==> config.mk <==
export PLATFORM = ihp-sg13g2
export DESIGN_NAME = draw_particle_multi_flat
export DESIGN_NICKNAME = d
export VERILOG_FILES = /design/src/rtl/draw_particle_multi_if.sv /design/src/rtl/draw_particle_multi.sv /design/src/flat_wrapper.sv
export SDC_FILE = /design/constraint.sdc
export NUM_CORES = 1
export LEC_CHECK = 0
export BUFFER_PORTS_ARGS = -buffer_cell sg13g2_buf_1
export CAP_MARGIN = 10
export CELL_PAD_IN_SITES_DETAIL_PLACEMENT = 0
export CELL_PAD_IN_SITES_GLOBAL_PLACEMENT = 1
export CORE_MARGIN = 35
export CORE_UTILIZATION = 30
export CTS_CLUSTER_SIZE = 5
export DETAILED_ROUTE_END_ITERATION = 8
export HOLD_SLACK_MARGIN = 0.06
export PLACE_DENSITY_LB_ADDON = 0.1
export SETUP_SLACK_MARGIN = 0.5
export SLEW_MARGIN = 20
export SYNTH_ARGS = -nofsm -noshare
export SYNTH_HDL_FRONTEND = slang
export SYNTH_SLANG_ARGS = --single-unit
==> constraint.sdc <==
create_clock -name clk60MHz -period 3.1 [get_ports clk60MHz]
set_input_delay 0.465 -clock clk60MHz [delete_from_list [all_inputs] [get_ports clk60MHz]]
set_output_delay 0.465 -clock clk60MHz [all_outputs]
set_load 0.02 [all_outputs]
==> src/rtl/draw_particle_multi_if.sv <==
// ============================================================================
// Module : vga_if
// Brief  : VGA timing + colour bundle passed between pixel-pipeline stages.
// Rev    : 1.0  initial release
// ============================================================================
`default_nettype none

interface vga_if;
    logic [11:0] vcount;
    logic        vsync;
    logic        vblnk;
    logic [11:0] hcount;
    logic        hsync;
    logic        hblnk;
    logic [11:0] rgb;

    modport in  (input  vcount, vsync, vblnk, hcount, hsync, hblnk, rgb);
    modport out (output vcount, vsync, vblnk, hcount, hsync, hblnk, rgb);
endinterface

`default_nettype wire

==> src/rtl/draw_particle_multi.sv <==
// ============================================================================
// Module : draw_particle_multi
// Brief  : Overlays up to N_PART double-buffered sprites on a VGA stream;
//          optional colour-key transparency with DRAW_PARTICLE_TRANSPARENT_EN.
// Rev    : 1.0  initial release
// ============================================================================
`default_nettype none

module draw_particle_multi #(
    parameter int N_PART = 4,
    parameter int SPR_W  = 64,
    parameter int SPR_H  = 64,
    parameter int IDX_W  = (N_PART > 1) ? $clog2(N_PART) : 1,
    parameter int AW     = IDX_W + $clog2(SPR_H) + $clog2(SPR_W)
) (
    input  logic              clk60MHz,
    input  logic              rst,
    input  logic              pos_valid,
    output logic              pos_ready,
    input  logic [IDX_W-1:0]  pos_idx,
    input  logic [11:0]       pos_x,
    input  logic [11:0]       pos_y,
    input  logic              pos_en,
    output logic [AW-1:0]     pixel_addr,
    input  logic [11:0]       rgb_pixel,
    vga_if.in                 in,
    vga_if.out                out
);

    localparam int C_ROW_W = $clog2(SPR_H);
    localparam int C_COL_W = $clog2(SPR_W);

    // Slot position sets: shadow is written by the host, active feeds drawing
    logic [N_PART-1:0][11:0] r_sh_x;
    logic [N_PART-1:0][11:0] r_sh_y;
    logic [N_PART-1:0]       r_sh_en;
    logic [N_PART-1:0][11:0] r_ac_x;
    logic [N_PART-1:0][11:0] r_ac_y;
    logic [N_PART-1:0]       r_ac_en;
    logic                    r_vblnk_d;

    logic                    w_commit;
    logic                    w_xfer;

    assign w_commit  = in.vblnk & ~r_vblnk_d;
    assign pos_ready = ~rst & ~w_commit;
    assign w_xfer    = pos_valid & pos_ready;

    // r_vblnk_d leaves reset high so a blank already in progress is not a rise
    always_ff @(posedge clk60MHz) begin
        if (rst) begin
            r_sh_x    <= '0;
            r_sh_y    <= '0;
            r_sh_en   <= '0;
            r_ac_x    <= '0;
            r_ac_y    <= '0;
            r_ac_en   <= '0;
            r_vblnk_d <= 1'b1;
        end else begin
            r_vblnk_d <= in.vblnk;
            for (int i = 0; i < N_PART; i++) begin
                if (w_commit) begin
                    r_ac_x[i]  <= r_sh_x[i];
                    r_ac_y[i]  <= r_sh_y[i];
                    r_ac_en[i] <= r_sh_en[i];
                end
                if (w_xfer && (pos_idx == IDX_W'(i))) begin
                    r_sh_x[i]  <= pos_x;
                    r_sh_y[i]  <= pos_y;
                    r_sh_en[i] <= pos_en;
                end
            end
        end
    end

    // Stage 0: hit test at 13 bits so sprites near 4095 never wrap to column 0
    logic [12:0]             w_h13;
    logic [12:0]             w_v13;
    logic [N_PART-1:0]       w_hit;

    assign w_h13 = {1'b0, in.hcount};
    assign w_v13 = {1'b0, in.vcount};

    always_comb begin
        w_hit = '0;
        for (int i = 0; i < N_PART; i++) begin
            w_hit[i] = r_ac_en[i]
                     && (w_h13 >= {1'b0, r_ac_x[i]})
                     && (w_h13 <  ({1'b0, r_ac_x[i]} + 13'(SPR_W)))
                     && (w_v13 >= {1'b0, r_ac_y[i]})
                     && (w_v13 <  ({1'b0, r_ac_y[i]} + 13'(SPR_H)));
        end
    end

    logic                    w_any;
    logic [IDX_W-1:0]        w_win;
    logic [11:0]             w_sel_x;
    logic [11:0]             w_sel_y;
    logic [C_ROW_W-1:0]      w_row;
    logic [C_COL_W-1:0]      w_col;

    // Scan from the top so the lowest-index hit is the one that sticks
    always_comb begin
        w_win   = '0;
        w_sel_x = '0;
        w_sel_y = '0;
        for (int i = N_PART - 1; i >= 0; i--) begin
            if (w_hit[i]) begin
                w_win   = IDX_W'(i);
                w_sel_x = r_ac_x[i];
                w_sel_y = r_ac_y[i];
            end
        end
    end

    assign w_any      = |w_hit;
    assign w_row      = C_ROW_W'(in.vcount - w_sel_y);
    assign w_col      = C_COL_W'(in.hcount - w_sel_x);
    assign pixel_addr = w_any ? {w_win, w_row, w_col} : '0;

    // Stage 1: align timing with the ROM read
    logic [11:0]             r1_vcount;
    logic                    r1_vsync;
    logic                    r1_vblnk;
    logic [11:0]             r1_hcount;
    logic                    r1_hsync;
    logic                    r1_hblnk;
    logic [11:0]             r1_rgb;
    logic                    r1_hit;

    always_ff @(posedge clk60MHz) begin
        if (rst) begin
            r1_vcount <= '0;
            r1_vsync  <= 1'b0;
            r1_vblnk  <= 1'b0;
            r1_hcount <= '0;
            r1_hsync  <= 1'b0;
            r1_hblnk  <= 1'b0;
            r1_rgb    <= '0;
            r1_hit    <= 1'b0;
        end else begin
            r1_vcount <= in.vcount;
            r1_vsync  <= in.vsync;
            r1_vblnk  <= in.vblnk;
            r1_hcount <= in.hcount;
            r1_hsync  <= in.hsync;
            r1_hblnk  <= in.hblnk;
            r1_rgb    <= in.rgb;
            r1_hit    <= w_any;
        end
    end

    // Stage 2: colour select
    logic                    w_opaque;
    logic                    w_draw;

`ifdef DRAW_PARTICLE_TRANSPARENT_EN
    assign w_opaque = (rgb_pixel != 12'hF0F);
`else
    assign w_opaque = 1'b1;
`endif

    assign w_draw = r1_hit & ~(r1_hblnk | r1_vblnk) & w_opaque;

    logic [11:0]             r2_vcount;
    logic                    r2_vsync;
    logic                    r2_vblnk;
    logic [11:0]             r2_hcount;
    logic                    r2_hsync;
    logic                    r2_hblnk;
    logic [11:0]             r2_rgb;

    always_ff @(posedge clk60MHz) begin
        if (rst) begin
            r2_vcount <= '0;
            r2_vsync  <= 1'b0;
            r2_vblnk  <= 1'b0;
            r2_hcount <= '0;
            r2_hsync  <= 1'b0;
            r2_hblnk  <= 1'b0;
            r2_rgb    <= '0;
        end else begin
            r2_vcount <= r1_vcount;
            r2_vsync  <= r1_vsync;
            r2_vblnk  <= r1_vblnk;
            r2_hcount <= r1_hcount;
            r2_hsync  <= r1_hsync;
            r2_hblnk  <= r1_hblnk;
            r2_rgb    <= w_draw ? rgb_pixel : r1_rgb;
        end
    end

    assign out.vcount = r2_vcount;
    assign out.vsync  = r2_vsync;
    assign out.vblnk  = r2_vblnk;
    assign out.hcount = r2_hcount;
    assign out.hsync  = r2_hsync;
    assign out.hblnk  = r2_hblnk;
    assign out.rgb    = r2_rgb;

endmodule

`default_nettype wire
==> src/flat_wrapper.sv <==
// flat-port wrapper written by rule: the top's interface ports become plain ports
module draw_particle_multi_flat 
#(
    parameter int N_PART = 4,
    parameter int SPR_W  = 64,
    parameter int SPR_H  = 64,
    parameter int IDX_W  = (N_PART > 1) ? $clog2(N_PART) : 1,
    parameter int AW     = IDX_W + $clog2(SPR_H) + $clog2(SPR_W)
)
  (clk60MHz, rst, pos_valid, pos_ready, pos_idx, pos_x, pos_y, pos_en, pixel_addr, rgb_pixel, in_vcount, in_vsync, in_vblnk, in_hcount, in_hsync, in_hblnk, in_rgb, out_vcount, out_vsync, out_vblnk, out_hcount, out_hsync, out_hblnk, out_rgb);
  vga_if in_i ();
  vga_if out_i ();
  input  logic clk60MHz;
  input  logic rst;
  input  logic pos_valid;
  output logic pos_ready;
  input  logic [IDX_W-1:0] pos_idx;
  input  logic [11:0] pos_x;
  input  logic [11:0] pos_y;
  input  logic pos_en;
  output logic [AW-1:0] pixel_addr;
  input  logic [11:0] rgb_pixel;
  input wire logic [$bits(in_i.vcount)-1:0] in_vcount;
  input wire logic [$bits(in_i.vsync)-1:0] in_vsync;
  input wire logic [$bits(in_i.vblnk)-1:0] in_vblnk;
  input wire logic [$bits(in_i.hcount)-1:0] in_hcount;
  input wire logic [$bits(in_i.hsync)-1:0] in_hsync;
  input wire logic [$bits(in_i.hblnk)-1:0] in_hblnk;
  input wire logic [$bits(in_i.rgb)-1:0] in_rgb;
  output wire logic [$bits(out_i.vcount)-1:0] out_vcount;
  output wire logic [$bits(out_i.vsync)-1:0] out_vsync;
  output wire logic [$bits(out_i.vblnk)-1:0] out_vblnk;
  output wire logic [$bits(out_i.hcount)-1:0] out_hcount;
  output wire logic [$bits(out_i.hsync)-1:0] out_hsync;
  output wire logic [$bits(out_i.hblnk)-1:0] out_hblnk;
  output wire logic [$bits(out_i.rgb)-1:0] out_rgb;
  assign in_i.vcount = in_vcount;
  assign in_i.vsync = in_vsync;
  assign in_i.vblnk = in_vblnk;
  assign in_i.hcount = in_hcount;
  assign in_i.hsync = in_hsync;
  assign in_i.hblnk = in_hblnk;
  assign in_i.rgb = in_rgb;
  assign out_vcount = out_i.vcount;
  assign out_vsync = out_i.vsync;
  assign out_vblnk = out_i.vblnk;
  assign out_hcount = out_i.hcount;
  assign out_hsync = out_i.hsync;
  assign out_hblnk = out_i.hblnk;
  assign out_rgb = out_i.rgb;
  draw_particle_multi #(.N_PART(N_PART), .SPR_W(SPR_W), .SPR_H(SPR_H), .IDX_W(IDX_W), .AW(AW)) u_core (.clk60MHz(clk60MHz), .rst(rst), .pos_valid(pos_valid), .pos_ready(pos_ready), .pos_idx(pos_idx), .pos_x(pos_x), .pos_y(pos_y), .pos_en(pos_en), .pixel_addr(pixel_addr), .rgb_pixel(rgb_pixel), .in(in_i), .out(out_i));
endmodule
==> results.cfg, run 1 <==
[synth]
synth-main-ff-cell = dfrbpq_1
synth_mux_area_share_pct = 1.30
syn_area_um2 = 31000
ys_seq_area_share_pct = 44.6
yosysTopAreaCell = dfrbpq_1
synth-simple-area-share_pct = 27.3
syn_avg_cell_area_um2 = 14.6
yosysWarnings = 1
synth_most_common_cell = nand2_1
synth.distinct_cells = 44
syn-instance-count = 2115
synth-xor-area-share_pct = 1.36
synth_area_leaders = dfrbpq_1, nand2_1, a21oi_1
synth_top_area_share_pct = 44.6
yosys-top-cells-count = nand2_1, dfrbpq_1, a21oi_1
synth_compound_area_share_pct = 15.4
ys_seq_elements = 282
synth_comb_area_leader = simple AND/OR/NAND/NOR gates

[detailed_routing]
drt-metal2-wl_mm = 38.7
ant_nets = 0
dr.first_iter.drc_count = 705
routedWlPerCell_um = 28.6
vias_per_cell = 5.42
wl_metal3_mm = 43.8
route.vias.total = 15932
dr.pass1.iters = 4
top_layer_used = Metal5
route.detailed.drc = 0
wl_metal4_mm = 1.43
wirelength_mm = 83.9

[outcome]
status = complete, but fails checks
violations = fanout limit, setup timing

[worst_setup_path]
end_kind = primary output
crit_arrival_ns = 2.92
crit_path_start_kind = input pin
crit_type = in -> out
required_ns = 2.63
path_max_fanout = 8

[die]
taps = 0
ios = 137
dieArea_um2 = 153000
die_h_um = 391
start_util_pct = 30.4
die_w_um = 391
rows = 84
core_area_um2 = 102000

[final_layout]
drive_gt1_share_pct = 12.0
antenna_cells = 0
nNetsFinal = 3013
final_core_util_pct = 39.8
area_growth_pct = 30.9
fillers = 6651

[placed_design]
portBuffers = 136
dp_slack_ns = -0.483
dp_hpwl_mm = 68.7
gp_congestion = 0.523

[sta]
tightestPinTransition_ns = 0.570
period_share_pct = 109
skew_ns = 0.0172
slew_viol_final = 0
rsz0062_at_grt = true
post-route-min-period_ns = 3.38
hold_viol_final = 0
maxSlewHeadroom_pct = 77.3
timing.fmax_mhz = 296
drv_fanout = 1
setup_ws_ns = -0.284
finalSetupViolations = 9

[clocking]
cts_hold_buf = 0
numCtsBuffers = 74
clk_latency_ns = 0.34
h-tree-depth = 4
path_clk_slew_ns = 0.02
clockBufferDepth = 3
numClockSinks = 282
root_buffer = buf_16
cts_tree = done

[power_and_ir_drop]
total_leakage_power_nw = 4030
irDropWorstVdd_mv = 6.31
cellPowerDensity_nw_per_um2 = 268

[worst_hold_path]
hold_class = reg -> reg

[global_route]
grt_pass1_wl_mm = 122
groute.usage.overall_pct = 7.08
grt-ovfl-total = 0
grt_pass1_vias = 16778
grt_max_degree = 17
antenna_found_initial = 0

[job]
drv_cap = 0
final cells by class:
class | instances | area (um^2) | share of cell area, %
tie cells | 282 | 2050 | 5.05
clock buffers | 82 | 3700 | 9.12
flip-flops and latches | 282 | 13900 | 34.2
multi-input cells | 1532 | 14300 | 35.3
repair buffers | 695 | 6210 | 15.3
inverters | 64 | 417 | 1.03
logic make-up (layout without fill, tap and decap cells):
| logic type | Yosys count | count (layout) |
|---|---|---|
| AO/OA/AOI/OAI | 477 | 477 |
| XOR/XNOR | 29 | 29 |
| buffers and inverters | 300 | 841 |
| flip-flops | 282 | 282 |
| multiplexers | 22 | 22 |
| other | 1 | 282 |
| AND/OR/NAND/NOR | 1004 | 1004 |
registers in the layout (all words and copies together) (netlist names), 12 cells and up:
name and cells:
u_core.out.hcount 12, u_core.out.rgb 12, u_core.out.vcount 12, u_core.r1_hcount 12, u_core.r1_rgb 12, u_core.r1_vcount 12, u_core.r_ac_x 48, u_core.r_ac_y 48
u_core.r_sh_x 48, u_core.r_sh_y 48
worst paths after layout:
check / startpoint / end / slack (ns) / cells past startpoint
worst max register to register: u_core.r_ac_y[43] / u_core.r1_hit / 1.06 / 17
worst max-delay path: in_vcount[7] / pixel_addr[5] / -0.28 / 21
worst min-delay path: u_core.r1_hcount[4] / u_core.out.hcount[4] / 0.26 / 1
worst min register to register: u_core.r1_hcount[4] / u_core.out.hcount[4] / 0.26 / 1
power breakdown:
part	switching, mW	internal, mW
logic	0.325	0.214
clock network	1.48	3.80
registers	0.0195	5.02
worst max-delay path, stage by stage:
cell and delay (ns):
buf_1 0.08, buf_8 0.09, buf_2 0.08, or2_1 0.12, a21oi_2 0.07, or3_1 0.08, nand4_1 0.16, a21o_2 0.23
a221oi_1 0.22, and2_2 0.18, buf_2 0.09, a21o_1 0.07, o21ai_1 0.05, a221oi_1 0.16, o21ai_1 0.09, o21ai_1 0.13
buf_2 0.13, a221oi_1 0.06, or3_1 0.18, a21oi_2 0.10, buf_8 0.10
repair_timing:
item | 4_1_cts | 5_1_grt
gates resized for setup | 111 | 63
gates cloned | 0 | 0
pin swaps | 77 | 68
setup buffers | 55 | 17
endpoints found under the setup margin | 14 | 14
cells in the final DEF, fill, tap and decap left out, types with 50 or more instances in the layout:
cell,n
buf_2,78
a21oi_1,260
tiehi,282
dfrbpq_1,258
buf_1,547
o21ai_1,99
nor2_1,78
nand2b_1,76
buf_8,54
a221oi_1,50
nand2_1,488
nor2b_1,127
buf_16,82
inv_1,53
layer usage:
layer | GRT usage, % | vias to the layer above
Metal1 | - | 8613
Metal2 | 14.7 | 7087
Metal3 | 13.5 | 228
Metal4 | 0.0920 | 4
Metal5 | 0 | -
through the flow:
step	TNS [ns]	hold slack, ns	cell area (um^2)	power, mW	std cells
2_1_floorplan	0	0.246	33200	5.42	2396
3_3_place_gp	-4.03	0.248	35500	5.59	2783
3_5_place_dp	-4.37	0.249	35500	5.59	2783
4_1_cts	-2.19	0.223	40100	10.9	2920
5_1_grt	-4.38	0.186	40500	11.2	2937
6_report	-1.96	0.255	40500	10.9	2937
Power figures use the tool's default switching activity.
==> inputs of run 2 (changes only) <==
--- a/config.mk
+++ b/config.mk
@@ -9,8 +9,9 @@
 export CAP_MARGIN = 10
 export CELL_PAD_IN_SITES_DETAIL_PLACEMENT = 0
 export CELL_PAD_IN_SITES_GLOBAL_PLACEMENT = 1
+export CORE_ASPECT_RATIO = 0.5
 export CORE_MARGIN = 35
-export CORE_UTILIZATION = 30
+export CORE_UTILIZATION = 48
 export CTS_CLUSTER_SIZE = 5
 export DETAILED_ROUTE_END_ITERATION = 8
 export HOLD_SLACK_MARGIN = 0.06
==> run 2 against run 1 <==
Net effect:
- the run still ends with fanout limit, setup timing unresolved
- fmax down 1.1%
- clock power about the same
- largest cell class unchanged
- combinational power down 4.3%
- worst hold slack worse by 0.0027 ns
- wire length down 3.7%
- highest routed layer unchanged
- global-route usage up 2.6 points
- cell count down 1.7%
- register-to-register slack worse by 0.29 ns
- final area down 1.6%
- sequential power about the same
- critical path depth up 1
- core utilization up 24 points
==> results.cfg, run 2 (synthesis results as in run 1) <==
[outcome]
status = complete, but fails checks
violations = fanout limit, setup timing

[placed_design]
placed_area_um2 = 35000
dp_hpwl_mm = 65.3
dp_slack_ns = -0.375
gp_congestion = 0.556
portBuffers = 136

[die]
die_w_um = 429
dieArea_um2 = 107000
die_h_um = 250
taps = 0
ios = 137
rows = 46
core_area_um2 = 62400
start_util_pct = 49.6

[detailed_routing]
wl_metal4_mm = 1.43
wl_metal3_mm = 46.3
routedWlPerCell_um = 28.0
ant_nets = 0
vias_per_cell = 5.54
dr.pass1.iters = 4
dr.first_iter.drc_count = 708
drt-metal2-wl_mm = 33.0
wirelength_mm = 80.9
route.vias.total = 15979
route.detailed.drc = 0

[worst_setup_path]
crit_type = in -> out
required_ns = 2.63
r2r_cells = 17
cp-endpoint = pixel_addr[5]
end_kind = primary output
r2r-start = u_core.r_ac_y[6]
path_max_fanout = 7
crit_path_start_kind = input pin
crit_start = in_vcount[9]
reg2reg_slack_ns = 0.77
crit_arrival_ns = 2.96
reg2reg_to = u_core.r1_hit

[final_layout]
final_cell_mix = buf_1, nand2_1, tiehi
final_common_cell = buf_1
final_area_um2 = 39900
drive_gt1_share_pct = 11.1
fillers = 3314
nNetsFinal = 2962
area_growth_pct = 28.8
antenna_cells = 0

[clocking]
clk_latency_ns = 0.32
h-tree-depth = 4
cts_tree = done
root_buffer = buf_16
cts_hold_buf = 0
clockBufferDepth = 3
path_clk_slew_ns = 0.02
numCtsBuffers = 74
numClockSinks = 282

[global_route]
grt_pass1_wl_mm = 119
grt_pass1_vias = 16684
groute.usage.overall_pct = 9.66
grt-ovfl-total = 0
antenna_found_initial = 0
grt_max_degree = 17

[power_and_ir_drop]
total_leakage_power_nw = 1640
pwr-share-seq_pct = 46.5
irDropWorstVdd_mv = 4.64
power.total_mw = 10.8
power_frac_clock_pct = 48.7
cellPowerDensity_nw_per_um2 = 272
p_int_mw = 9.02
combPwrFrac_pct = 4.8
p_sw_share_pct = 16.7
p_sw_mw = 1.81

[sta]
slew_viol_final = 0
period_share_pct = 110
tightestPinTransition_ns = 0.616
finalSetupViolations = 12
timing.fmax_mhz = 292
maxSlewHeadroom_pct = 75.4
post-route-min-period_ns = 3.42
setup_ws_ns = -0.321
skew_ns = 0.0177
drv_fanout = 1
hold_viol_final = 0
rsz0062_at_grt = true

[worst_hold_path]
hold_class = reg -> reg
min-delay-start = u_core.r1_vcount[0]

[job]
drv_cap = 0
[run 2: cell count changes in the layout (fill, tap and decap cells not counted), moves of 3 or more]
cell / delta
nor2_1: +3
nor2_2: -3
nand2_2: +4
nand2_1: -4
a21oi_1: +3
dfrbpq_2: -9
dfrbpq_1: +9
buf_2: -5
a21oi_2: -3
buf_8: -13
buf_1: -30
[run 2: per-layer routing]
layer   share of wire, %  vias to the layer above  track usage (%)
Metal3                57                      283             20.3
Metal2                41                     7205             17.9
Metal1                 -                     8481                -
Metal4               1.8                       10           0.0392
Metal5              0.10                        -                0
[run 2: power by group through the flow]
stage	Clock, mW	Sequential [mW]	Combinational (mW)
after floorplan	0	5.08	0.340
after global placement	0	5.07	0.482
after detailed placement	0	5.07	0.486
after CTS	5.30	5.04	0.499
after global routing	5.47	5.04	0.572
final	5.28	5.04	0.516
[run 2: worst min path at each step]
stage,slack (ns),cells past startpoint,endpoint
floorplan,0.25,1,u_core.out.hcount[0]
global placement,0.25,1,u_core.out.vcount[4]
CTS,0.24,2,u_core.r1_hsync
global route,0.21,2,u_core.r1_hsync
finish,0.25,1,u_core.out.vcount[0]
detailed placement,0.25,1,u_core.out.vcount[1]
[run 2: what timing repair did]
action                     4_1_cts  5_1_grt
setup endpoints to repair       14       14
setup buffers                   37       20
pin swaps                       58       63
gates resized for setup        100       66
[run 2: worst max-delay path, cell delays in order]
cell      delay, ns
buf_1          0.07
buf_2          0.11
buf_8          0.09
buf_1          0.09
nand2b_1       0.12
nand3_1        0.10
a21o_1         0.15
a221oi_1       0.15
and4_1         0.17
and4_2         0.22
or2_1          0.12
buf_2          0.09
a221oi_1       0.04
buf_2          0.11
nor3_2         0.12
a21oi_2        0.09
o21ai_1        0.11
buf_2          0.13
a221oi_1       0.06
or3_1          0.18
a21oi_2        0.08
buf_8          0.09
[run 2: metrics by stage]
stage | util, % | TNS [ns] | hold slack [ns] | cells
3_5_place_dp | 56.0 | -2.58 | 0.249 | 2747
5_1_grt | 63.9 | -4.47 | 0.214 | 2886
3_3_place_gp | 56.0 | -2.46 | 0.248 | 2747
6_report | 63.9 | -2.29 | 0.252 | 2886
2_1_floorplan | - | 0 | 0.246 | 2396
4_1_cts | 63.1 | -1.70 | 0.239 | 2866
[run 2: cell type report]
class | instances | area (um^2) | share of cell area [%]
Multi-Input combinational cell | 1532 | 14300 | 35.9
Timing Repair Buffer | 644 | 5560 | 13.9
Clock buffer | 82 | 3700 | 9.28
Tie cell | 282 | 2050 | 5.13
Inverter | 64 | 415 | 1.04
Sequential cell | 282 | 13800 | 34.7
==> inputs of run 3 (changes only) <==
--- a/config.mk
+++ b/config.mk
@@ -16,6 +16,7 @@
 export DETAILED_ROUTE_END_ITERATION = 8
 export HOLD_SLACK_MARGIN = 0.06
 export PLACE_DENSITY_LB_ADDON = 0.1
+export RECOVER_POWER = 25
 export SETUP_SLACK_MARGIN = 0.5
 export SLEW_MARGIN = 20
 export SYNTH_ARGS = -nofsm -noshare
==> run 3 against run 2 <==
Net effect:
- the flow still finishes with violations (fanout limit, setup timing)
- first-iteration DRC count unchanged
- clock-buffer cell count unchanged
- critical path depth unchanged
- power about the same
- sequential power about the same
- worst hold slack unchanged
- die area unchanged
- flip-flop and latch count unchanged
- core utilization about the same
==> results.cfg, run 3 (synthesis results as in run 1) <==
[final_layout]
multiInputGateArea_um2 = 14300
antenna_cells = 0
seqCellArea_um2 = 13800
final_common_cell = buf_1
area_growth_pct = 28.8
final_cell_mix = buf_1, nand2_1, tiehi
drive_gt1_share_pct = 11.1
final_cells = 2886
nNetsFinal = 2962
fillers = 3315

[clocking]
root_buffer = buf_16
path_clk_slew_ns = 0.02
clockBufferDepth = 3
h-tree-depth = 4
cts_hold_buf = 0
clk_latency_ns = 0.32
numCtsBuffers = 74
numClockSinks = 282
cts_tree = done

[die]
die_h_um = 250
dieArea_um2 = 107000
start_util_pct = 49.6
die_w_um = 429
rows = 46
taps = 0
core_area_um2 = 62400
ios = 137

[detailed_routing]
wl_metal4_mm = 1.43
wl_metal3_mm = 46.3
dr.pass1.iters = 4
route.detailed.drc = 0
drt-metal2-wl_mm = 33.0
dr.first_iter.drc_count = 708
routedWlPerCell_um = 28.0
vias_per_cell = 5.54
route.vias.total = 15982
ant_nets = 0
wirelength_mm = 80.9

[outcome]
status = complete, but fails checks
violations = fanout limit, setup timing

[worst_setup_path]
crit_arrival_ns = 2.96
crit_path_start_kind = input pin
required_ns = 2.63
end_kind = primary output
path_max_fanout = 7
crit_type = in -> out

[sta]
tightestPinTransition_ns = 0.616
period_share_pct = 110
rsz0062_at_grt = true
maxSlewHeadroom_pct = 75.4
hold_slack_ns = 0.252
timing.fmax_mhz = 292
post-route-min-period_ns = 3.42
skew_ns = 0.0175
setup-tns-final_ns = -2.28
drv_fanout = 1
slew_viol_final = 0
hold_viol_final = 0
finalSetupViolations = 12
setup_ws_ns = -0.321

[global_route]
grt_max_degree = 17
grt_busiest_layer = Metal3
grt_use_metal4_pct = 0.0392
grt-ovfl-total = 0
grt_pass1_vias = 16684
metal3_usage_pct = 20.3
metal2_usage_pct = 17.9
antenna_found_initial = 0
groute.usage.overall_pct = 9.66
grt_pass1_wl_mm = 119

[placed_design]
dp_hpwl_mm = 65.3
gp_congestion = 0.556
dp.cells = 2747
portBuffers = 136

[power_and_ir_drop]
irDropWorstVdd_mv = 4.64
cellPowerDensity_nw_per_um2 = 272
total_leakage_power_nw = 1640

[worst_hold_path]
hold_class = reg -> reg

[job]
drv_cap = 0
==> run 3: layer usage <==
layer	part of all wire, %	vias up
Metal5	0.10	-
Metal4	1.8	10
Metal3	57	285
Metal2	41	7206
Metal1	-	8481
==> run 3: power breakdown <==
group          switching (mW)  internal [mW]
combinational           0.321          0.195
sequential             0.0206           5.02
clock                    1.47           3.80
==> run 3: what timing repair did <==
action / CTS / global route
setup endpoints to repair: 14 / 14
resized for setup: 100 / 66
pin swaps: 58 / 63
setup buffers: 37 / 20
==> run 3: final cells by class <==
cell class / count / share of cell area [%]
Clock buffer: 82 / 9.28
Multi-Input combinational cell: 1532 / 35.9
Sequential cell: 282 / 34.7
Timing Repair Buffer: 644 / 13.9
Inverter: 64 / 1.04
Tie cell: 282 / 5.13
==> run 3: worst max-delay path: stages <==
cell and delay [ns]:
buf_1 0.07, buf_2 0.11, buf_8 0.09, buf_1 0.09, nand2b_1 0.12, nand3_1 0.10, a21o_1 0.15, a221oi_1 0.15
and4_1 0.17, and4_2 0.22, or2_1 0.12, buf_2 0.09, a221oi_1 0.04, buf_2 0.11, nor3_2 0.12, a21oi_2 0.09
o21ai_1 0.11, buf_2 0.13, a221oi_1 0.06, or3_1 0.18, a21oi_2 0.08, buf_8 0.09
==> run 3: final timing paths <==
| kind | from | slack [ns] | cells after the start | to |
|---|---|---|---|---|
| max | in_vcount[9] | -0.32 | 22 | pixel_addr[5] |
| min | u_core.r1_vcount[0] | 0.25 | 1 | u_core.out.vcount[0] |
| max reg2reg | u_core.r_ac_y[6] | 0.77 | 17 | u_core.r1_hit |
| min reg2reg | u_core.r1_vcount[0] | 0.25 | 1 | u_core.out.vcount[0] |
==> run 3: through the flow <==
stage	power [mW]	utilization, %	worst slack, ns	cell area (um^2)
floorplan	5.42	-	0.212	33200
global placement	5.55	56.0	-0.330	35000
detailed placement	5.56	56.0	-0.375	35000
CTS	10.8	63.1	-0.285	39400
global route	11.1	63.9	-0.517	39900
finish	10.8	63.9	-0.321	39900
